## config.mk

```make
export PLATFORM = asap7
export DESIGN_NAME = pcode_fill_engine
export DESIGN_NICKNAME = d
export VERILOG_FILES = /design/src/rtl/pcode_fill_engine.sv
export SDC_FILE = /design/constraint.sdc
export NUM_CORES = 1
export LEC_CHECK = 0
export ABC_AREA = 1
export BUFFER_PORTS_ARGS = -buffer_cell BUFx2_ASAP7_75t_R
export CORE_ASPECT_RATIO = 1.25
export CORE_MARGIN = 1.2
export CORE_UTILIZATION = 44
export CORNER = TC
export CTS_CLUSTER_DIAMETER = 8
export DETAILED_ROUTE_END_ITERATION = 7
export SYNTH_ARGS = -nofsm -noshare
export SYNTH_HDL_FRONTEND = slang
export SYNTH_SLANG_ARGS = --single-unit
export TNS_END_PERCENT = 20
```

## constraint.sdc

```tcl
# times in ps, capacitances in fF
create_clock -name clk -period 1950 [get_ports clk]
set_clock_uncertainty 10 [all_clocks]
set_input_delay 97.5 -clock clk [delete_from_list [all_inputs] [get_ports clk]]
set_output_delay 97.5 -clock clk [all_outputs]
set_load 1 [all_outputs]
```

## src/rtl/pcode_fill_engine.sv

```systemverilog
// ---------------------------------------------------------------------------
// pcode_fill_engine
//
// Purpose:
//   Writes a generated data pattern into NCH SRAM write ports. Each port uses
//   a valid/ready handshake. A start pulse launches a fill of addresses
//   0..last_addr on every channel. The channels are filled either all at once
//   (parallel=1) or one after another, 0..NCH-1 (parallel=0). Normal
//   completion gives a one-cycle done pulse. An abort returns to IDLE with no
//   done pulse.
//
// Ports:
//   clk         system clock
//   rst         asynchronous active-high reset
//   start       start request, sampled only in IDLE
//   abort       terminate the fill, sampled only in FILL
//   mode        data mode: 0 = addr*MULT, 1 = LFSR, 2 = fill_value, 3 = addr
//   fill_value  constant for mode 2; LFSR seed for mode 1
//   last_addr   inclusive final address written on every channel
//   parallel    1 = all channels at once, 0 = channels in order
//   busy        high while in FILL
//   done        one-cycle pulse on normal completion
//   wr_valid    per-channel write valid
//   wr_ready    per-channel write ready
//   wr_addr     packed addresses, channel k at [k*AW +: AW]
//   wr_data     packed data, channel k at [k*DW +: DW]
//
// Configuration:
//   PCODE_FILL_LFSR_EN  when defined, mode 1 uses a per-channel 32-bit Galois
//                       LFSR (polynomial 0x80200003). When undefined, no LFSR
//                       is built and mode 1 behaves exactly as mode 0.
// ---------------------------------------------------------------------------
module pcode_fill_engine #(
    parameter int NCH  = 2,
    parameter int AW   = 18,
    parameter int DW   = 32,
    parameter int MULT = 10000000
) (
    input  logic              clk,
    input  logic              rst,
    input  logic              start,
    input  logic              abort,
    input  logic [1:0]        mode,
    input  logic [DW-1:0]     fill_value,
    input  logic [AW-1:0]     last_addr,
    input  logic              parallel,
    output logic              busy,
    output logic              done,
    output logic [NCH-1:0]    wr_valid,
    input  logic [NCH-1:0]    wr_ready,
    output logic [NCH*AW-1:0] wr_addr,
    output logic [NCH*DW-1:0] wr_data
);

    localparam int          CW     = (NCH > 1) ? $clog2(NCH) : 1;
    localparam logic [DW-1:0] MULT_W = DW'(MULT);

    typedef enum logic [1:0] {
        S_IDLE = 2'd0,
        S_FILL = 2'd1,
        S_DONE = 2'd2
    } state_t;

    state_t          state_q, state_d;

    // Configuration latched on the start edge.
    logic [1:0]      mode_q, mode_d;
    logic [DW-1:0]   fill_q, fill_d;
    logic [AW-1:0]   last_q, last_d;
    logic            par_q, par_d;

    // Per-channel progress: current address and a "last beat accepted" flag.
    // The flag ends the channel without ever incrementing past last_addr, so
    // a full-space fill (last_addr = 2^AW-1) cannot wrap back to 0.
    logic [AW-1:0]   addr_q [NCH];
    logic [AW-1:0]   addr_d [NCH];
    logic [NCH-1:0]  fin_q, fin_d;

    // Active channel in sequential mode.
    logic [CW-1:0]   ch_q, ch_d;

    logic [NCH-1:0]  valid;
    logic [NCH-1:0]  hs;

`ifdef PCODE_FILL_LFSR_EN
    localparam logic [31:0] LFSR_POLY = 32'h8020_0003;

    logic [31:0]     lfsr_q [NCH];
    logic [31:0]     lfsr_d [NCH];

    // Galois form: shift right and fold in the polynomial when a 1 falls out.
    function automatic logic [31:0] lfsr_step(input logic [31:0] s);
        return s[0] ? ((s >> 1) ^ LFSR_POLY) : (s >> 1);
    endfunction

    // A seed of 0 would lock the LFSR at 0, so it is forced to 1.
    function automatic logic [31:0] lfsr_seed(input logic [DW-1:0] fv, input int k);
        logic [31:0] s;
        s = 32'(fv) ^ 32'(k);
        return (s == '0) ? 32'd1 : s;
    endfunction
`endif

    assign busy = (state_q == S_FILL);
    assign done = (state_q == S_DONE);

    // ------------------------------------------------------------------
    // Valid, address and data outputs
    // ------------------------------------------------------------------
    // NOTE: every output of an always_comb gets a default before any branch.
    // Without the defaults, a path that does not assign a signal would infer
    // a latch.
    always_comb begin
        valid   = '0;
        wr_addr = '0;
        wr_data = '0;
        for (int k = 0; k < NCH; k++) begin
            if (state_q == S_FILL) begin
                valid[k] = !fin_q[k] && (par_q || (ch_q == CW'(k)));
            end
            if (valid[k]) begin
                wr_addr[k*AW +: AW] = addr_q[k];
                case (mode_q)
                    2'd2:    wr_data[k*DW +: DW] = fill_q;
                    2'd3:    wr_data[k*DW +: DW] = DW'(addr_q[k]);
`ifdef PCODE_FILL_LFSR_EN
                    2'd1:    wr_data[k*DW +: DW] = DW'(lfsr_q[k]);
`endif
                    default: wr_data[k*DW +: DW] = DW'(addr_q[k]) * MULT_W;
                endcase
            end
        end
    end

    assign wr_valid = valid;
    assign hs       = valid & wr_ready;

    // ------------------------------------------------------------------
    // Next-state logic
    // ------------------------------------------------------------------
    always_comb begin
        state_d = state_q;
        mode_d  = mode_q;
        fill_d  = fill_q;
        last_d  = last_q;
        par_d   = par_q;
        addr_d  = addr_q;
        fin_d   = fin_q;
        ch_d    = ch_q;
`ifdef PCODE_FILL_LFSR_EN
        lfsr_d  = lfsr_q;
`endif

        case (state_q)
            S_IDLE: begin
                if (start) begin
                    state_d = S_FILL;
                    mode_d  = mode;
                    fill_d  = fill_value;
                    last_d  = last_addr;
                    par_d   = parallel;
`ifdef PCODE_FILL_LFSR_EN
                    for (int k = 0; k < NCH; k++) begin
                        lfsr_d[k] = lfsr_seed(fill_value, k);
                    end
`endif
                end
            end

            S_FILL: begin
                if (abort) begin
                    state_d = S_IDLE;
                end else begin
                    for (int k = 0; k < NCH; k++) begin
                        if (hs[k]) begin
                            if (addr_q[k] == last_q) begin
                                fin_d[k] = 1'b1;
                                // In sequential mode only one channel can
                                // handshake, so this hands over with no bubble.
                                ch_d     = ch_q + CW'(1);
                            end else begin
                                addr_d[k] = addr_q[k] + AW'(1);
                            end
`ifdef PCODE_FILL_LFSR_EN
                            lfsr_d[k] = lfsr_step(lfsr_q[k]);
`endif
                        end
                    end
                    if (&fin_d) begin
                        state_d = S_DONE;
                    end
                end
            end

            S_DONE:  state_d = S_IDLE;

            default: state_d = S_IDLE;
        endcase

        // Whenever FILL is left (completion or abort), the counters return to
        // their reset image. A later start therefore always begins at address 0.
        if (state_d != S_FILL) begin
            for (int k = 0; k < NCH; k++) begin
                addr_d[k] = '0;
            end
            fin_d = '0;
            ch_d  = '0;
        end
    end

    // ------------------------------------------------------------------
    // State registers
    // ------------------------------------------------------------------
    // NOTE: sequential state uses non-blocking assignments. All registers
    // then update together from values computed before the clock edge.
    always_ff @(posedge clk or posedge rst) begin
        if (rst) begin
            state_q <= S_IDLE;
            mode_q  <= '0;
            fill_q  <= '0;
            last_q  <= '0;
            par_q   <= 1'b0;
            fin_q   <= '0;
            ch_q    <= '0;
            // NOTE: the per-channel arrays are small flop banks, not SRAM.
            // They are reset explicitly so that nothing leaves reset unknown.
            for (int k = 0; k < NCH; k++) begin
                addr_q[k] <= '0;
`ifdef PCODE_FILL_LFSR_EN
                lfsr_q[k] <= '0;
`endif
            end
        end else begin
            state_q <= state_d;
            mode_q  <= mode_d;
            fill_q  <= fill_d;
            last_q  <= last_d;
            par_q   <= par_d;
            fin_q   <= fin_d;
            ch_q    <= ch_d;
            for (int k = 0; k < NCH; k++) begin
                addr_q[k] <= addr_d[k];
`ifdef PCODE_FILL_LFSR_EN
                lfsr_q[k] <= lfsr_d[k];
`endif
            end
        end
    end

endmodule
```

## asap7_excerpts/config.mk

```make
# Some lines of asap7/config.mk
# A value set with ?= is a default, which the design's own settings replace.
export DONT_USE_CELLS          = *x1p*_ASAP7* *xp*_ASAP7*
export DONT_USE_CELLS          += SDF* ICG*
export PLACE_DENSITY ?= 0.60
export MIN_ROUTING_LAYER       ?= M2
export MIN_CLK_ROUTING_LAYER   ?= M4
export MAX_ROUTING_LAYER       ?= M7
```

## asap7_excerpts/tech.lef

```lef
# Some lines of asap7/lef/asap7_tech_1x_201209.lef
LAYER M1
  TYPE ROUTING ;
  DIRECTION VERTICAL ;
  PITCH 0.036 ;
  WIDTH 0.018 ;
END M1
LAYER M2
  TYPE ROUTING ;
  DIRECTION HORIZONTAL ;
  WIDTH 0.018 ;
  PITCH 0.045 0.036 ;
END M2
LAYER M3
  TYPE ROUTING ;
  DIRECTION VERTICAL ;
  PITCH 0.036 ;
  WIDTH 0.018 ;
END M3
LAYER M4
  TYPE ROUTING ;
  DIRECTION HORIZONTAL ;
  PITCH 0.048 ;
  WIDTH 0.024 ;
END M4
LAYER M5
  TYPE ROUTING ;
  DIRECTION VERTICAL ;
  PITCH 0.048 ;
  WIDTH 0.024 ;
END M5
LAYER M6
  TYPE ROUTING ;
  DIRECTION HORIZONTAL ;
  PITCH 0.064 ;
  WIDTH 0.032 ;
END M6
LAYER M7
  TYPE ROUTING ;
  DIRECTION VERTICAL ;
  PITCH 0.064 ;
  WIDTH 0.032 ;
  TYPE ROUTING ;
  DIRECTION VERTICAL ;
END M7
# Some lines of asap7/lef/asap7sc7p5t_28_R_1x_220121a.lef
SITE asap7sc7p5t
  CLASS CORE ;
  SIZE 0.054 BY 0.270 ;
END asap7sc7p5t
```

## asap7_excerpts/setRC.tcl

```tcl
# Some lines of asap7/setRC.tcl
# kohm/um and fF/um, for estimates until the routed wires are extracted.
set_layer_rc -layer M2 -resistance 4.62311E-02 -capacitance 1.84542E-01
set_layer_rc -layer M3 -resistance 3.63251E-02 -capacitance 1.53955E-01
set_layer_rc -layer M4 -resistance 2.03083E-02 -capacitance 1.89434E-01
set_layer_rc -layer M5 -resistance 1.93005E-02 -capacitance 1.71593E-01
set_layer_rc -layer M6 -resistance 1.18619E-02 -capacitance 1.76146E-01
set_layer_rc -layer M7 -resistance 1.25311E-02 -capacitance 1.47030E-01
set_wire_rc -signal -resistance 3.23151E-02 -capacitance 1.73323E-01
set_wire_rc -clock -resistance 5.13971E-02 -capacitance 1.44549E-01
```

## asap7_excerpts/cells.lib

```liberty
/* Excerpt of the cell library that the flow read, with its values unchanged. Cells: for some kinds
   of gate, the type with the most total area after synthesis of run 1. It also covers part of the
   worst setup path after layout of run 1. Delay tables are given for some arcs of that path, cut to
   the rows and columns near its slews and loads. Where several tables fit an arc's edges, the
   slowest sets its delay; tables that set no delay on this path are left out. The other tables are
   samples, cut to their first index points. Units and nominal conditions, the same in each file,
   are given once. Everything else is left out. */
/* asap7/lib/NLDM/asap7sc7p5t_AO_RVT_TT_nldm_211120.lib.gz */
library (asap7sc7p5t_AO_RVT_TT_nldm_211120) {
  delay_model : table_lookup;
  capacitive_load_unit (1,ff);
  leakage_power_unit : "1pW";
  time_unit : "1ps";
  voltage_unit : "1V";
  nom_temperature : 25;
  nom_voltage : 0.7;
  operating_conditions (PVT_0P7V_25C) {
    process : 1;
    temperature : 25;
    voltage : 0.7;
  }
  lu_table_template (delay_template_7x7_x1) {
    variable_1 : input_net_transition;
    variable_2 : total_output_net_capacitance;
  }
  cell (AOI21x1_ASAP7_75t_R) {
    area : 0.11664;
    pin (Y) {
      direction : output;
      function : "(!A1 * !B) + (!A2 * !B)";
      max_capacitance : 23.04;
      timing () {
        related_pin : "A2";
        timing_sense : negative_unate;
        timing_type : combinational;
        cell_rise (delay_template_7x7_x1) {
          index_1 ("10, 20, 40");
          index_2 ("0.36, 0.72");
          values ( \
            "10.205, 11.6247", \
            "12.4691, 14.1163", \
            "15.6743, 17.6764" \
          );
        }
      }
    }
    pin (A1) {
      direction : input;
      capacitance : 1.11252;
    }
    pin (A2) {
      direction : input;
      capacitance : 0.963289;
    }
    pin (B) {
      direction : input;
      capacitance : 1.13437;
    }
  }
}
/* asap7/lib/NLDM/asap7sc7p5t_SEQ_RVT_TT_nldm_220123.lib */
library (asap7sc7p5t_SEQ_RVT_TT_nldm_220123) {
  lu_table_template (delay_template_7x7) {
    variable_1 : input_net_transition;
    variable_2 : total_output_net_capacitance;
  }
  cell (DFFASRHQNx1_ASAP7_75t_R) {
    area : 0.37908;
    leakage_power () {
      value : 288.555;
    }
    pin (QN) {
      direction : output;
      function : "IQN";
      max_capacitance : 46.08;
      timing () {
        related_pin : "CLK";
        timing_sense : non_unate;
        timing_type : rising_edge;
        cell_rise (delay_template_7x7) {
          index_1 ("5, 10, 20");
          index_2 ("2.88, 5.76, 11.52");
          values ( \
            "65.0016, 79.1087, 103.387", \
            "66.7304, 80.8384, 105.117", \
            "70.0939, 84.197, 108.496" \
          );
        }
      }
    }
    pin (CLK) {
      direction : input;
      capacitance : 0.462899;
    }
    pin (D) {
      direction : input;
      capacitance : 0.561679;
    }
    pin (RESETN) {
      direction : input;
      capacitance : 0.73979;
    }
    pin (SETN) {
      direction : input;
      capacitance : 1.07945;
    }
    ff (IQN,IQNN) {
      clear : "!SETN";
      clocked_on : "CLK";
      next_state : "!D";
      preset : "!RESETN";
    }
  }
}
/* asap7/lib/NLDM/asap7sc7p5t_SIMPLE_RVT_TT_nldm_211120.lib.gz */
library (asap7sc7p5t_SIMPLE_RVT_TT_nldm_211120) {
  lu_table_template (delay_template_7x7_x1) {
    variable_1 : input_net_transition;
    variable_2 : total_output_net_capacitance;
  }
  power_lut_template (power_template_7x7_x1) {
    variable_1 : input_transition_time;
    variable_2 : total_output_net_capacitance;
  }
  cell (FAx1_ASAP7_75t_R) {
    area : 0.20412;
    leakage_power () {
      value : 212.189;
    }
    pin (CON) {
      direction : output;
      function : "(!A * !B) + (!A * !CI) + (!B * !CI)";
      max_capacitance : 46.08;
      timing () {
        related_pin : "B";
        timing_sense : negative_unate;
        timing_type : combinational;
        when : "(!A * CI)";
        cell_rise (delay_template_7x7_x1) {
          index_1 ("40, 80");
          index_2 ("0.72, 1.44");
          values ( \
            "31.3969, 37.3889", \
            "40.8673, 48.7859" \
          );
        }
      }
    }
    pin (SN) {
      direction : output;
      function : "(A * B * !CI) + (A * !B * CI) + (!A * B * CI) + (!A * !B * !CI)";
      max_capacitance : 46.08;
    }
    pin (A) {
      direction : input;
      capacitance : 1.82696;
    }
    pin (B) {
      direction : input;
      capacitance : 1.99671;
    }
    pin (CI) {
      direction : input;
      capacitance : 1.49446;
    }
  }
  cell (NOR2x1_ASAP7_75t_R) {
    area : 0.08748;
    leakage_power () {
      value : 82.0628;
    }
    pin (Y) {
      direction : output;
      function : "(!A * !B)";
      max_capacitance : 46.08;
      timing () {
        related_pin : "B";
        timing_sense : negative_unate;
        timing_type : combinational;
        cell_fall (delay_template_7x7_x1) {
          index_1 ("10, 20, 40");
          index_2 ("0.72, 1.44");
          values ( \
            "9.06089, 11.5417", \
            "11.6821, 14.8341", \
            "15.2783, 19.5744" \
          );
        }
      }
    }
    pin (A) {
      direction : input;
      capacitance : 1.00136;
    }
    pin (B) {
      direction : input;
      capacitance : 1.01718;
    }
  }
  cell (OR3x1_ASAP7_75t_R) {
    area : 0.08748;
    pin (Y) {
      direction : output;
      function : "(A) + (B) + (C)";
      max_capacitance : 46.08;
      timing () {
        related_pin : "A";
        timing_sense : positive_unate;
        timing_type : combinational;
        cell_fall (delay_template_7x7_x1) {
          index_1 ("5, 10, 20, 40");
          index_2 ("0.72, 1.44");
          values ( \
            "25.7458, 29.3404", \
            "26.7856, 30.3813", \
            "29.6559, 33.2429", \
            "35.1281, 38.7962" \
          );
        }
      }
    }
    pin (A) {
      direction : input;
      capacitance : 0.591509;
    }
    pin (B) {
      direction : input;
      capacitance : 0.553062;
    }
    pin (C) {
      direction : input;
      capacitance : 0.553348;
    }
  }
  cell (XOR2x2_ASAP7_75t_R) {
    area : 0.16038;
    leakage_power () {
      value : 239.295;
    }
    pin (Y) {
      direction : output;
      function : "(A * !B) + (!A * B)";
      max_capacitance : 92.16;
      internal_power () {
        related_pin : "B";
        when : "!A";
        rise_power (power_template_7x7_x1) {
          index_1 ("5, 10");
          index_2 ("1.44, 2.88");
          values ( \
            "0.198059, 0.204253", \
            "0.195256, 0.201792" \
          );
        }
      }
    }
    pin (A) {
      direction : input;
      capacitance : 0.920837;
    }
    pin (B) {
      direction : input;
      capacitance : 0.972031;
    }
  }
}
```

## Yosys cells after proc, flatten, opt, wreduce, memory -nomap -nowiden

Index checks and enable logic that the tools add are counted.
Widths: inputs -> output; s select.

| word-level totals | value |
|---|---|
| flip-flop bits (word level) | 94 |
| bits of input ports | 59 |
| output and inout port bits | 104 |
| logic and storage cells | 78 |

| operators by class | value |
|---|---|
| $add $sub $neg | 3 |
| multipliers | 2 |
| eq/ne operators | 10 |
| multiplexer cells | 37 |
| bitwise operators | 2 |
| reductions and logical operators | 15 |

Operator list:

| cell | number |
|---|---|
| $pmux 32 s2 | 2 |
| $mux 18 | 6 |
| $mux 36 | 3 |
| $mux 32 | 2 |
| $mul 18x17->25 const B | 2 |
| $add 18x1->18 const B | 2 |
| $eq 18x18->1 | 2 |
| $mux 1 | 17 |
| $mux 2 | 6 |
| $ne 2x1->1 const B | 4 |
| $reduce_and 4->1 | 2 |
| $eq 2x2->1 const B | 3 |
| $reduce_and 2->1 | 3 |
| $reduce_bool 2->1 | 3 |
| $pmux 2 s2 | 1 |
| $and 2x2->2 | 1 |
| $eq 2x1->1 const B | 1 |
| $logic_and 1x1->1 | 2 |
| $logic_not 1->1 | 2 |
| $logic_not 2->1 | 1 |
| $logic_or 1x1->1 | 2 |
| $add 1x1->1 const B | 1 |
| $not 1->1 | 1 |

## Longest topological paths before layout

Gate-level depths: netlist of run 1.

| depth | value |
|---|---|
| depth in word-level cells | 15 |
| gate-level depth with buffers | 24 |

## Least setup slack after synthesis of run 1

OpenSTA, ideal clock, no wires.

| timing | value |
|---|---|
| path kind | reg-to-output |
| start point | register addr_q[10] in the netlist's numbering |
| end point | output port wr_data[58] |
| data arrival time | 657.6 ps |
| path slack | 1,184.9 ps |
| stages on the path, launching flop included | 19 |
| path through | DFFASRHQNx1 > BUFx3 > XOR2x2 > XOR2x2 > AND3x1 > OR2x2 > FAx1 > FAx1 > INVx1 > FAx1 > XOR2x2 > NAND2x1 > OR3x1 > OAI21x1 > AOI21x1 > INVx1 > NOR2x1 > OR3x1 > AOI21x1 |

| between the ends | value |
|---|---|
| longest elaborated chain between the ends | 3 |

RTL lines:

| what | RTL line | RTL |
|---|---|---|
| start: declaration | 75 | `logic [AW-1:0] addr_q [NCH];` |
| start signal: indexed assignment | 242 | `addr_q[k] <= addr_d[k];` |
| $mul 18x17->25 | 129 | `default: wr_data[k*DW +: DW] = DW'(addr_q[k]) * MULT_W;` |
| $pmux 32 s2 | 123 | `case (mode_q)` |
| $mux 32 | 121 | `if (valid[k]) begin` |
| end: declaration | 52 | `output logic [NCH*DW-1:0] wr_data` |

Every way passes these cells.

## Final worst setup path of run 1

| timing | value |
|---|---|
| start point | register addr_q[8] in the netlist's numbering |
| end point | output port wr_data[58] |

The elaborated chain is that of the path after synthesis.

## Use of the excerpt's cells after synthesis of run 1

Instances and area:

| cell | number | area of all instances (sq um) |
|---|---|---|
| XOR2x2 | 250 | 40.095 |
| DFFASRHQNx1 | 94 | 35.634 |
| FAx1 | 144 | 29.393 |
| NOR2x1 | 186 | 16.271 |
| AOI21x1 | 98 | 11.431 |
| OR3x1 | 41 | 3.587 |
| types not in the excerpt (32) | 1,006 | 85.060 |
| all cells | 1,819 | 221.470 |

## Cell delays on the worst setup path of the routed design of run 1

With extracted wires. A load is pins plus wire; the timer also models wire resistance, so a delay can differ from the table's value at that load.

| launch | value |
|---|---|
| path kind | reg-to-output |
| clock arrival at the launching flip-flop | 57.9 ps |

Arc by arc:

| cell | arc | transitions | wire delay to the input (ps) | input slew (ps) | fanout | load (fF) | arc delay (ps) |
|---|---|---|---|---|---|---|---|
| DFFASRHQNx1 | CLK->QN | rise->rise | 0.0 | 18.7 | 9 | 9.92 | 100.7 |
| INVx1 | A->Y | rise->fall | 1.1 | 102.5 | 8 | 9.51 | 65.5 |
| XOR2x2 | B->Y | fall->rise | 2.8 | 89.9 | 2 | 1.90 | 54.7 |
| AND3x1 | A->Y | rise->rise | 0.1 | 16.3 | 2 | 2.15 | 31.9 |
| OR2x2 | B->Y | rise->rise | 0.1 | 26.8 | 1 | 1.88 | 25.8 |
| FAx1 | A->SN | rise->fall | 0.1 | 13.2 | 1 | 2.06 | 65.3 |
| FAx1 | B->CON | fall->rise | 0.1 | 65.1 | 1 | 0.76 | 37.7 |
| FAx1 | CON->SN | rise->fall | 0.0 | 45.8 | 1 | 0.78 | 19.5 |
| INVx1 | A->Y | fall->rise | 0.1 | 34.6 | 1 | 2.15 | 22.7 |
| FAx1 | B->SN | rise->fall | 0.2 | 27.6 | 3 | 3.14 | 88.5 |
| XOR2x2 | B->Y | fall->rise | 0.2 | 95.5 | 4 | 3.89 | 60.2 |
| NAND2x1 | B->Y | rise->fall | 0.4 | 25.0 | 2 | 1.26 | 13.2 |
| OR3x1 | A->Y | fall->fall | 0.1 | 15.1 | 1 | 1.15 | 30.3 |
| OAI21x1 | A1->Y | fall->rise | 0.1 | 15.1 | 4 | 3.72 | 25.2 |
| AOI21x1 | A2->Y | rise->fall | 0.3 | 40.9 | 3 | 3.24 | 22.9 |
| INVx1 | A->Y | fall->rise | 0.3 | 29.7 | 2 | 1.70 | 19.1 |
| NOR2x1 | B->Y | rise->fall | 0.1 | 22.7 | 1 | 0.63 | 11.8 |
| OR3x1 | C->Y | fall->fall | 0.0 | 13.4 | 1 | 1.76 | 34.5 |
| AOI21x1 | A2->Y | fall->rise | 0.4 | 23.0 | 1 | 0.59 | 14.0 |
| BUFx2 | A->Y | rise->rise | 0.0 | 41.1 | 1 | 1.21 | 27.2 |

| at the end point | value |
|---|---|
| data arrival time | 835.4 ps |
| data required time | 1,842.5 ps |
| path slack | 1,007.1 ps |

==> results of run 1 <==
## stage by stage
stage	cell area [µm²]	power (µW)	hold slack, ps
finish	238	175	46.1
global route	238	181	40.8
CTS	238	175	42.2
detailed placement	236	136	66.7
global placement	236	136	66.3
floorplan	226	121	62.6
## Yosys cell counts, types with 2 or more instances
master                   instances  share of area
INVx1_ASAP7_75t_R              261          0.052
XOR2x2_ASAP7_75t_R             250           0.18
NOR2x1_ASAP7_75t_R             186          0.073
NAND2x1_ASAP7_75t_R            164          0.065
AND2x2_ASAP7_75t_R             158          0.062
FAx1_ASAP7_75t_R               144           0.13
AO21x1_ASAP7_75t_R             107          0.042
AOI21x1_ASAP7_75t_R             98          0.052
DFFASRHQNx1_ASAP7_75t_R         94           0.16
OAI21x1_ASAP7_75t_R             46          0.024
OR3x1_ASAP7_75t_R               41          0.016
BUFx2_ASAP7_75t_R               39          0.013
AND3x1_ASAP7_75t_R              33          0.013
BUFx3_ASAP7_75t_R               24         0.0095
XNOR2x2_ASAP7_75t_R             24          0.017
OA21x2_ASAP7_75t_R              20         0.0092
OR2x2_ASAP7_75t_R               20         0.0079
AO32x1_ASAP7_75t_R              19          0.010
AOI22x1_ASAP7_75t_R             13         0.0086
BUFx4f_ASAP7_75t_R              10         0.0053
NAND3x1_ASAP7_75t_R             10         0.0072
XNOR2x1_ASAP7_75t_R              9         0.0071
AND3x4_ASAP7_75t_R               8         0.0074
INVx2_ASAP7_75t_R                8         0.0021
BUFx6f_ASAP7_75t_R               5         0.0033
AO22x1_ASAP7_75t_R               4         0.0024
MAJx2_ASAP7_75t_R                4         0.0024
AOI211x1_ASAP7_75t_R             3         0.0024
NAND2x2_ASAP7_75t_R              3         0.0020
NOR2x2_ASAP7_75t_R               3         0.0020
XOR2x1_ASAP7_75t_R               3         0.0024
AND4x1_ASAP7_75t_R               2        0.00092
## worst paths after layout
path,startpoint,end,slack [ps],cells past startpoint
max in group asynchronous,rst,fill_q[24],1724,3
min reg2reg,fill_q[4],fill_q[4],67,2
min,last_addr[1],last_q[1],46,2
min in group asynchronous,rst,addr_q[20],48,2
max reg2reg,addr_q[29],addr_q[8],1463,9
max,addr_q[8],wr_data[58],1007,18
## power breakdown
group | switching [µW] | internal [µW] | total [µW]
clock network | 22.3 | 17.1 | 39.4
logic | 45.2 | 30.5 | 75.9
registers | 9.65 | 49.8 | 59.5
total | 77.2 | 97.4 | 175
## layer usage
metal	track usage	vias up
M7	0	-
M6	0	0
M5	0.0188	0
M4	0.0259	87
M3	0.237	938
M2	0.270	9242
M1	-	5575
## kinds of logic (layout without fill, tap and decap cells)
group / count (synthesis) / in the layout / share of synthesized area
buffers and inverters: 349 / 452 / 0.0861
other: 1 / 94 / 0.000197
xor gates and xnor gates: 286 / 286 / 0.208
and+or+nand+nor: 630 / 630 / 0.259
DFF: 94 / 94 / 0.161
AOI/OAI and AO/OA: 311 / 311 / 0.151
adders and majority gates: 148 / 148 / 0.135
## sequential cells by signal, indices dropped and copies added (netlist names)
name,count
addr_q,36
ch_q,1
fill_q,32
fin_q,2
last_q,18
mode_q,2
par_q,1
state_q,2
## area by class of cell
class,count,area share
multi-input cells,1375,0.700
flip-flops and latches,94,0.150
repair buffers,168,0.0520
well taps,184,0.0225
tie cells,94,0.0173
inverters,270,0.0504
clock inverters,5,0.00190
clock buffers,9,0.00661
==> summary.txt, run 1 <==
=================================================================================================
Yosys warns                                                                                     1
Critical path, cell by cell                                                          INVx1, XOR2x2, AND3x1, OR2x2, FAx1, FAx1, INVx1, FAx1, XOR2x2, NAND2x1, OR3x1, OAI21x1, AOI21x1, INVx1, NOR2x1, OR3x1, AOI21x1, BUFx2
Final std cells w/o fill                                                                     2199
Vias in the first global route                                                              14300
Wire length on M4                                                                          553 µm
Clock slew seen by the registers of the worst setup and hold paths                          21 ps
Area of the mapped netlist                                                                221 µm²
Number of buffers inserted by post-CTS setup repair                                             0
Maximum VDD drop                                                                         0.493 mV
Class of the worst hold path                                                         input pin to flip-flop
Accumulated negative setup slack                                                             0 ps
Source-to-sink clock delay at the later pin of the worst-skew pair                          60 ps
Clock tree from TritonCTS                                                                   built
Cell with the largest stage delay on the worst path                                  DFFASRHQNx1_ASAP7_75t_R
Post-cts gate resize count                                                                      0
Max-cap violation count                                                                         0
Share of synthesized flip-flops with an asynchronous set or reset                            1.00
FP Rows                                                                                        92
Worst setup slack before clock tree synthesis                                             1071 ps
Req. time, crit path                                                                      1843 ps
Highest-count cells in the layout ignoring fill and taps                             INVx1_ASAP7_75t_R (259), XOR2x2_ASAP7_75t_R (250), NOR2x1_ASAP7_75t_R (186)
Total wirelength of the detailed-routed design                                            5.83 mm
Leakage                                                                                  0.226 µW
Setup violations, final                                                                         0
First-pass GRT wire length                                                                8.69 mm
Port Buffers                                                                                  162
Setup repair after global routing missed its margin                                            no
Final nets                                                                                   2215
Core outline area                                                                         496 µm²
Total gr overflow                                                                               0
Number of antenna cells inserted                                                                0
CTS Buf Count                                                                                   9
Register cell area after layout                                                          35.6 µm²
Cell count after synthesis                                                                   1819
Mapped Avg Cell Area                                                                    0.122 µm²
Endpoint arrival time on the critical path                                                 835 ps
Antenna-violating nets left                                                                     0
Via total after detailed routing                                                            15800
Drc violations                                                                                  0
Most frequent standard cell in the layout excluding fill and tap cells               INVx1_ASAP7_75t_R
Post-DR wirelength/cell                                                                   2.65 µm
Iteration-0 DRC count of the detailed router                                                  319
Ys flop type                                                                         DFFASRHQNx1_ASAP7_75t_R
Share of the cycle needed by the critical path after routing                                0.484
Total clock sinks                                                                              94
Largest stage delay on the critical path                                                   101 ps
Ports placed on the boundary                                                                  163
Effective utilization at floorplan                                                          0.446
Worst-margin pin slew                                                                      262 ps
WL M3                                                                                     2.95 mm
Period minus WS final                                                                      943 ps
Max Transition Viols Final                                                                      0
Utilization after layout                                                                    0.480
Number of levels the H-tree was split into                                                      3
Uppermost layer routed                                                                         M5
Maximum clock rate                                                                       1060 MHz
Number of vias per cell after detailed routing                                               7.20
Number of distinct library cell variants in the gate-level netlist after synthesis             38
Launching element type of the critical path                                             flip-flop
Multi-input logic area                                                                    167 µm²
M2 routed wirelength after detailed routing                                               2.21 mm
CP Class                                                                             flip-flop to primary output
Layout overhead on the synthesized area                                                     7.58%
Cell family with most CP delay                                                        adder cells
Crit end category                                                                    primary output
Run status                                                                              completed
Clk Tree Root Cell                                                                   BUFx8_ASAP7_75t_R
Pwr dens                                                                               734 mW/mm²
Number of buffers between clock root and the deepest sink                                       2
Fill cell count                                                                              2649
Seq cells post-synth                                                                           94
Critical Path Fanout Max                                                                        9
Final hold vios                                                                                 0
GRT Overall Usage                                                                           0.114
Final worst slack                                                                         1007 ps
Hold buffer count at cts                                                                        0
Slew Limit Headroom                                                                         0.180
Horizontal extent of the die                                                              22.5 µm
Total die area                                                                            617 µm²
Sequential cell area fraction in the yosys report                                           0.161
CP bufs+invs                                                                                    4
Detailed-router iteration count before antenna repair                                           4
Chip height                                                                               27.5 µm
HPWL after detailed placement                                                             4.85 mm
Post-placement cell count                                                                    2185
GP Congestion                                                                               0.600
Share of final-layout standard cells stronger than drive strength 1                         0.339
Pin count of the biggest net entering global routing                                          110
=================================================================================================
Power figures use the tool's default switching activity.
==> inputs of run 2 (changes only) <==
--- a/config.mk
+++ b/config.mk
@@ -5,7 +5,7 @@
 export SDC_FILE = /design/constraint.sdc
 export NUM_CORES = 1
 export LEC_CHECK = 0
-export ABC_AREA = 1
+export ABC_AREA = 0
 export BUFFER_PORTS_ARGS = -buffer_cell BUFx2_ASAP7_75t_R
 export CORE_ASPECT_RATIO = 1.25
 export CORE_MARGIN = 1.2
==> constraint.sdc (replaced) <==
# times in ps, capacitances in fF
create_clock -name clk -period 990 [get_ports clk]
set_clock_uncertainty 10 [all_clocks]
set_input_delay 49.5 -clock clk [delete_from_list [all_inputs] [get_ports clk]]
set_output_delay 49.5 -clock clk [all_outputs]
set_load 1 [all_outputs]
==> run 2 against run 1 <==
Compared with the run above:
- power is 120% higher
- hold slack worse by 41 ps
- first-iteration DRC count is 38% higher
- routed wire length is 5.8% higher
- register-to-register slack worse by 1100 ps
- core utilization is 1.1 points higher
- area after synthesis is 0.11% higher
- non-clock buffer count is 81 higher
- combinational power is 130% higher
- clock-buffer cell count stayed put
- cell count is 0.86% higher
- critical path type unchanged
==> summary.txt, run 2 <==
=================================================================================================
Wire length on M4                                                                          419 µm   -24%
Post-placement cell count                                                                    2162   -1.1%
Number of levels the H-tree was split into                                                      3   unchanged
Source-to-sink clock delay at the later pin of the worst-skew pair                          61 ps   about the same
HPWL after detailed placement                                                             4.94 mm   +1.8%
Port Buffers                                                                                  162   unchanged
Layout overhead on the synthesized area                                                     10.2%
Pwr dens                                                                              1590 mW/mm²   +120%
Yosys warns                                                                                     1   unchanged
Max Transition Viols Final                                                                      0   unchanged
Slew Limit Headroom                                                                        0.0531   -0.127
Register cell area after layout                                                          35.6 µm²   unchanged
Horizontal extent of the die                                                              22.5 µm   about the same
Clock tree from TritonCTS                                                                   built
Post-route worst hold slack                                                               5.03 ps   -41.1 ps
First-pass GRT wire length                                                                9.11 mm   +4.9%
Setup repair after global routing missed its margin                                            no
Logic gate share of total power                                                             0.455   +0.021
Antenna-violating nets left                                                                     0   unchanged
Share of final-layout standard cells stronger than drive strength 1                         0.485   +0.146
Max-cap violation count                                                                         0   unchanged
Reg with most FFs                                                                          addr_q
Via total after detailed routing                                                            16800   +5.8%
Top-count cell post-synth                                                            INVx1_ASAP7_75t_R
Fill cell count                                                                              2675   +0.98%
Top cell types by occurrence after synthesis                                         INVx1_ASAP7_75t_R (216), XNOR2x2_ASAP7_75t_R (215), FAx1_ASAP7_75t_R (144), AND2x2_ASAP7_75t_R (142), BUFx2_ASAP7_75t_R (117)
Sequential cell fraction of total power                                                     0.308   -0.032
Drc violations                                                                                  0   unchanged
Area of the mapped netlist                                                                222 µm²   +0.11%
Final nets                                                                                   2232   +0.77%
Critical path, cell by cell                                                          INVx1, NAND2x1, AND3x1, OR4x1, AO21x1, OA21x2, FAx1, FAx1, INVx1, FAx1, INVx1, MAJx2, AO21x1, AO21x1, OA21x2, OA21x2, OA31x2, XNOR2x2, AO32x1, BUFx2
GP Congestion                                                                               0.626   +4.4%
Clock Power Share                                                                           0.237   +0.011
FP Rows                                                                                        92   unchanged
Leakage                                                                                  0.248 µW   +9.6%
Total clock sinks                                                                              94   unchanged
Run status                                                                              completed
Maximum clock rate                                                                       1050 MHz
Launching element type of the critical path                                             flip-flop
Largest stage delay on the critical path                                                   112 ps   +11 ps
Sequential cell area fraction in the yosys report                                           0.161   -0.000169
Core outline area                                                                         498 µm²   +0.27%
Vias in the first global route                                                              15400   +8.0%
Highest-count cells in the layout ignoring fill and taps                             INVx1_ASAP7_75t_R (215), XNOR2x2_ASAP7_75t_R (215), BUFx2_ASAP7_75t_R (201)
Cell count after synthesis                                                                   1797   -1.2%
Pin count of the biggest net entering global routing                                           96   -13%
M2 routed wirelength after detailed routing                                               1.96 mm   -11%
Worst setup slack before clock tree synthesis                                              108 ps   -964 ps
Switching Share                                                                             0.414   -0.0279
GRT Overall Usage                                                                           0.119   +0.00484
Worst Reg-to-Reg Cells                                                                          9   unchanged
Seq cells post-synth                                                                           94   unchanged
Worst-margin pin slew                                                                      303 ps   +40.6 ps
Number of vias per cell after detailed routing                                               7.55   +4.9%
WL M3                                                                                     3.55 mm   +20%
Total wirelength of the detailed-routed design                                            6.17 mm   +5.8%
Clock slew seen by the registers of the worst setup and hold paths                          22 ps   about the same
Cell with the largest stage delay on the worst path                                  DFFASRHQNx1_ASAP7_75t_R
Final std cells w/o fill                                                                     2218   +0.86%
Switching power total                                                                      160 µW   +110%
Total gr overflow                                                                               0   unchanged
CTS Buf Count                                                                                   9   unchanged
Chip height                                                                               27.5 µm   about the same
Setup violations, final                                                                         0   unchanged
Period minus WS final                                                                      956 ps
Total die area                                                                            618 µm²   about the same
Class of the worst hold path                                                         input pin to flip-flop
Effective utilization at floorplan                                                          0.446   -0.000735
Final worst slack                                                                         33.9 ps   -973 ps
Crit end category                                                                    primary output
Ports placed on the boundary                                                                  163   unchanged
Largest registers in the final layout                                                addr_q x36, fill_q x32, last_q x18
Int Power                                                                                  227 µW   +130%
Number of cells traversed by the worst hold path                                                2   unchanged
Critical Path Fanout Max                                                                       15   +6
Share of the cycle needed by the critical path after routing                                0.966
Synth area leaders                                                                   DFFASRHQNx1_ASAP7_75t_R (16%), XNOR2x2_ASAP7_75t_R (16%), FAx1_ASAP7_75t_R (13%), XOR2x2_ASAP7_75t_R (7.0%), AND2x2_ASAP7_75t_R (5.6%)
Detailed-router iteration count before antenna repair                                           4   unchanged
Share of synthesized flip-flops with an asynchronous set or reset                            1.00   unchanged
Maximum VDD drop                                                                         0.650 mV   +32%
Top-area cell type share of the netlist area                                                0.161   -0.0203
Number of flip-flops in the largest register                                                   36   unchanged
Req. time, crit path                                                                       931 ps   -912 ps
Endpoint arrival time on the critical path                                                 897 ps   +61 ps
Number of antenna cells inserted                                                                0   unchanged
Final hold vios                                                                                 0   unchanged
Ys flop type                                                                         DFFASRHQNx1_ASAP7_75t_R
Iteration-0 DRC count of the detailed router                                                  440   +38%
CP Class                                                                             flip-flop to primary output
Multi-input logic area                                                                    167 µm²   +0.39%
Mapped Avg Cell Area                                                                    0.123 µm²   +1.3%
Number of buffers between clock root and the deepest sink                                       2   unchanged
Number of distinct library cell variants in the gate-level netlist after synthesis             35   -7.9%
Post-DR wirelength/cell                                                                   2.78 µm   +4.9%
Accumulated negative setup slack                                                             0 ps   unchanged
Cell accounting for the most synthesized area                                        DFFASRHQNx1_ASAP7_75t_R
Clk Tree Root Cell                                                                   BUFx8_ASAP7_75t_R
=================================================================================================
## run 2: changes by cell type after synthesis, moves of 40 or more
cell and delta:
OR2x2_ASAP7_75t_R +40, OA21x2_ASAP7_75t_R +91, NOR2x1_ASAP7_75t_R -129, BUFx2_ASAP7_75t_R +78, NAND2x1_ASAP7_75t_R -52, OR3x1_ASAP7_75t_R +58, OA211x2_ASAP7_75t_R +55, XOR2x2_ASAP7_75t_R -153
AOI21x1_ASAP7_75t_R -91, XNOR2x2_ASAP7_75t_R +191, INVx1_ASAP7_75t_R -45
## run 2: cell type report
type                            count  area share
Tap cell                          184      0.0220
Tie cell                           94      0.0168
Multi-Input combinational cell   1364       0.685
Clock inverter                      7     0.00686
Timing Repair Buffer              249      0.0777
Inverter                          217      0.0392
Clock buffer                        9     0.00645
Sequential cell                    94       0.146
## run 2: repair_timing
| action | CTS | global route |
|---|---|---|
| gates resized for setup | 0 | 0 |
| endpoints found under the setup margin | 0 | 1 |
| endpoints found under the hold margin | 39 | 4 |
| hold buffers | 35 | 4 |
| setup buffers | 0 | 1 |
## run 2: kinds of logic after synthesis
group,share of synthesized area
buf+inv,0.0841
compound gates,0.158
flops,0.161
xor+xnor,0.226
other cells,0.000197
fa+ha+maj,0.150
simple gates,0.221
## run 2: through the flow
stage,total power (µW),instance area [µm²],util
2_1_floorplan,259,226,-
3_3_place_gp,294,238,0.478
3_5_place_dp,295,238,0.478
4_1_cts,387,244,0.490
5_1_grt,400,244,0.491
6_report,387,244,0.491
## run 2: worst max-delay path, delay by kind of cell (launching register included)
family / cells / cell delay (ps)
flip-flops: 1 / 112
XOR/XNOR: 1 / 26
AO/OA/AOI/OAI: 8 / 216
buffers and inverters: 4 / 158
AND/OR/NAND/NOR: 3 / 113
adder cells (fa/ha/maj): 4 / 203
## run 2: per-layer routing
| metal | global-route usage | share of wire | up-vias |
|---|---|---|---|
| M6 | 0.000200 | 0.00016 | 6 |
| M5 | 0.0302 | 0.038 | 6 |
| M4 | 0.0138 | 0.068 | 184 |
| M3 | 0.286 | 0.58 | 1026 |
| M2 | 0.237 | 0.32 | 9721 |
| M7 | 0.000808 | 0.00081 | - |
| M1 | - | - | 5813 |
## run 2: path summary, 6_finish.rpt
| kind | from | endpoint | slack, ps |
|---|---|---|---|
| min in group asynchronous | rst | fill_q[2] | 9 |
| max in group asynchronous | rst | ch_q | 805 |
| setup / recovery | addr_q[21] | wr_data[31] | 34 |
| setup reg to reg | addr_q[7] | addr_q[5] | 352 |
| hold / removal | fill_value[17] | fill_q[17] | 5 |
| hold reg to reg | fin_q[1] | fin_q[1] | 54 |
## run 2: power by group through the flow
stage / sequential, µW / combinational [µW] / clock [µW]
after global routing: 120 / 184 / 96.0
after detailed placement: 122 / 173 / 0
after floorplan: 118 / 141 / 0
final: 119 / 176 / 91.7
after CTS: 119 / 176 / 92.5
after global placement: 122 / 172 / 0
==> inputs of run 3 (changes only) <==
==> constraint.sdc (replaced) <==
# times in ps, capacitances in fF
create_clock -name clk -period 1150 [get_ports clk]
set_clock_uncertainty 10 [all_clocks]
set_input_delay 57.5 -clock clk [delete_from_list [all_inputs] [get_ports clk]]
set_output_delay 57.5 -clock clk [all_outputs]
set_load 1 [all_outputs]
==> run 3 against run 2 <==
Compared with the run above:
- hold slack improved by 0.34 ps
- largest power group unchanged
- critical endpoint is now wr_data[62]
- routed wire length shrank 1.9%
- non-clock buffer count down 65
- global-route usage shrank 0.19 points
- critical path depth is 3 lower
- cell count down 2.9%
- flip-flop and latch count did not move
- die area unchanged
- clock-buffer cell count stayed put
==> summary.txt, run 3 (synthesis gave the netlist of run 2 again) <==
==================================================================================
Run status                                                               completed
Wire length on M4                                                           399 µm   -4.8%
Final std cells w/o fill                                                      2153   -2.9%
Setup slack on the worst flop-to-flop path                                  495 ps   +143 ps
Share of the cycle needed by the critical path after routing                 0.876
Post-route worst hold slack                                                5.37 ps   +0.341 ps
Share of final-layout standard cells stronger than drive strength 1          0.468   -0.0170
Clk Tree Root Cell                                                    BUFx8_ASAP7_75t_R
First-pass GRT wire length                                                 8.94 mm   -1.9%
Setup violations, final                                                          0   unchanged
CP Class                                                              flip-flop to primary output
GRT Overall Usage                                                            0.117   -0.00187
Origin of the worst min-delay path                                    fill_value[19]
Number of levels the H-tree was split into                                       3   unchanged
Max-cap violation count                                                          0   unchanged
Layout overhead on the synthesized area                                      7.77%
Most prevalent standard cell on the critical path                     FAx1_ASAP7_75t_R
Clock tree from TritonCTS                                                    built
Detailed-router iteration count before antenna repair                            4   unchanged
Horizontal extent of the die                                               22.5 µm   unchanged
End of the worst hold path                                              fill_q[19]
Crit end category                                                     primary output
Chip height                                                                27.5 µm   unchanged
Worst Reg-to-Reg Cells                                                           9   unchanged
Reg-to-Reg End                                                           addr_q[5]
Endpoint arrival time on the critical path                                  940 ps   +44 ps
Effective utilization at floorplan                                           0.446   unchanged
Largest stage delay on the critical path                                    143 ps   +32 ps
Final worst slack                                                           142 ps   +108 ps
Max Transition Viols Final                                                       0   unchanged
Total power of the final layout                                             328 µW   -15%
Maximum clock rate                                                         992 MHz
Worst setup slack before clock tree synthesis                               217 ps   +109 ps
Number of flip-flops in the largest register                                    36   unchanged
Setup repair after global routing missed its margin                             no
Clock slew seen by the registers of the worst setup and hold paths           25 ps   +2 ps
Pin count of the biggest net entering global routing                            96   unchanged
M2 routed wirelength after detailed routing                                1.93 mm   -1.7%
Critical Path Fanout Max                                                        25   +10
Critical path, cell by cell                                           INVx1, AND2x2, XNOR2x2, XNOR2x2, FAx1, FAx1, INVx1, FAx1, XOR2x2, NAND2x1, OR3x1, OR2x2, OA21x2, OR4x1, OA211x2, AOI21x1, BUFx2
Total clock sinks                                                               94   unchanged
HPWL after detailed placement                                              4.84 mm   -2.0%
Class of the worst hold path                                          input pin to flip-flop
WL M3                                                                      3.49 mm   -1.8%
Post-DR wirelength/cell                                                    2.81 µm   +1.1%
Number of antenna cells inserted                                                 0   unchanged
Number of buffers between clock root and the deepest sink                        2   unchanged
Final hold vios                                                                  0   unchanged
Source-to-sink clock delay at the later pin of the worst-skew pair           60 ps   about the same
Final nets                                                                    2167   -2.9%
Leakage                                                                   0.239 µW   -3.3%
Via total after detailed routing                                             16400   -2.2%
Hold buffer count at cts                                                         0   -100%
Launching element type of the critical path                              flip-flop
Pwr dens                                                               1370 mW/mm²   -14%
Reg with most FFs                                                           addr_q
Slew Limit Headroom                                                          0.101   +0.0481
Number of buffers inserted by post-CTS setup repair                              0   unchanged
Ports placed on the boundary                                                   163   unchanged
Worst reg2reg path startpoint                                            addr_q[7]
FP Rows                                                                         92   unchanged
Port Buffers                                                                   162   unchanged
Total wirelength of the detailed-routed design                             6.06 mm   -1.9%
Iteration-0 DRC count of the detailed router                                   435   -1.1%
Number of vias per cell after detailed routing                                7.61   +0.73%
Antenna-violating nets left                                                      0   unchanged
Maximum VDD drop                                                          0.610 mV   -6.2%
GP Congestion                                                                0.623   -0.50%
Total gr overflow                                                                0   unchanged
Vias in the first global route                                               15100   -2.4%
CP bufs+invs                                                                     3   -1
Accumulated negative setup slack                                              0 ps   unchanged
Origin of the worst setup path                                           addr_q[3]
Worst-margin pin slew                                                       288 ps   -15.4 ps
Core outline area                                                          498 µm²   unchanged
Cell with the largest stage delay on the worst path                   DFFASRHQNx1_ASAP7_75t_R
Total die area                                                             618 µm²   unchanged
Drc violations                                                                   0   unchanged
Cell family with most CP delay                                         adder cells
Largest registers in the final layout                                 addr_q x36, fill_q x32, last_q x18
Req. time, crit path                                                       1083 ps   +152 ps
Highest-count cells in the layout ignoring fill and taps              INVx1_ASAP7_75t_R (215), XNOR2x2_ASAP7_75t_R (215), BUFx2_ASAP7_75t_R (162)
Post-placement cell count                                                     2137   -1.2%
Post-cts gate resize count                                                       0   unchanged
Number of cells traversed by the worst hold path                                 2   unchanged
Period minus WS final                                                      1008 ps
CTS Buf Count                                                                    9   unchanged
==================================================================================
run 3: cell count changes in the layout (fill, tap and decap cells not counted):
cell,before,now
BUFx2_ASAP7_75t_R,201,162
BUFx3_ASAP7_75t_R,46,21
CKINVDCx6p67_ASAP7_75t_R,0,2
CKINVDCx8_ASAP7_75t_R,2,0
BUFx6f_ASAP7_75t_R,2,1
CKINVDCx5p33_ASAP7_75t_R,1,0
INVx3_ASAP7_75t_R,1,2
INVx5_ASAP7_75t_R,1,0
INVx6_ASAP7_75t_R,1,2
run 3: metal layers:
metal / up-vias / global-route usage / share of wire
M5: 2 / 0.0314 / 0.040
M6: 2 / 0 / 0
M4: 188 / 0.0145 / 0.066
M7: - / 0 / 0
M2: 9591 / 0.231 / 0.32
M1: 5683 / - / -
M3: 918 / 0.282 / 0.58
run 3: worst max-delay path by stage:
stage / end / cells after the start
after floorplan: wr_data[30] / 20
after CTS: wr_data[30] / 18
after global routing: wr_data[30] / 18
after detailed placement: wr_data[62] / 17
after global placement: wr_data[62] / 17
final: wr_data[62] / 17
run 3: final cells by class:
| type | count | area, µm² |
|---|---|---|
| tap | 184 | 5.37 |
| clock inverter | 7 | 1.50 |
| multi-input combinational | 1364 | 167 |
| tie | 94 | 4.11 |
| clock buffer | 9 | 1.57 |
| inverter | 217 | 9.56 |
| fill | 2679 | 259 |
| timing repair buffer | 184 | 13.8 |
| sequential | 94 | 35.6 |
run 3: metrics by stage:
step / utilization / cell area [µm²]
2_1_floorplan: - / 226
3_3_place_gp: 0.474 / 236
3_5_place_dp: 0.474 / 236
4_1_cts: 0.480 / 239
5_1_grt: 0.480 / 239
6_report: 0.480 / 239
run 3: where the power goes:
group	leakage, µW	internal (µW)	total [µW]	switching [µW]
registers	0.0158	88.9	102	13.6
logic	0.220	72.0	149	76.8
clock network	0.00335	32.0	76.4	44.4
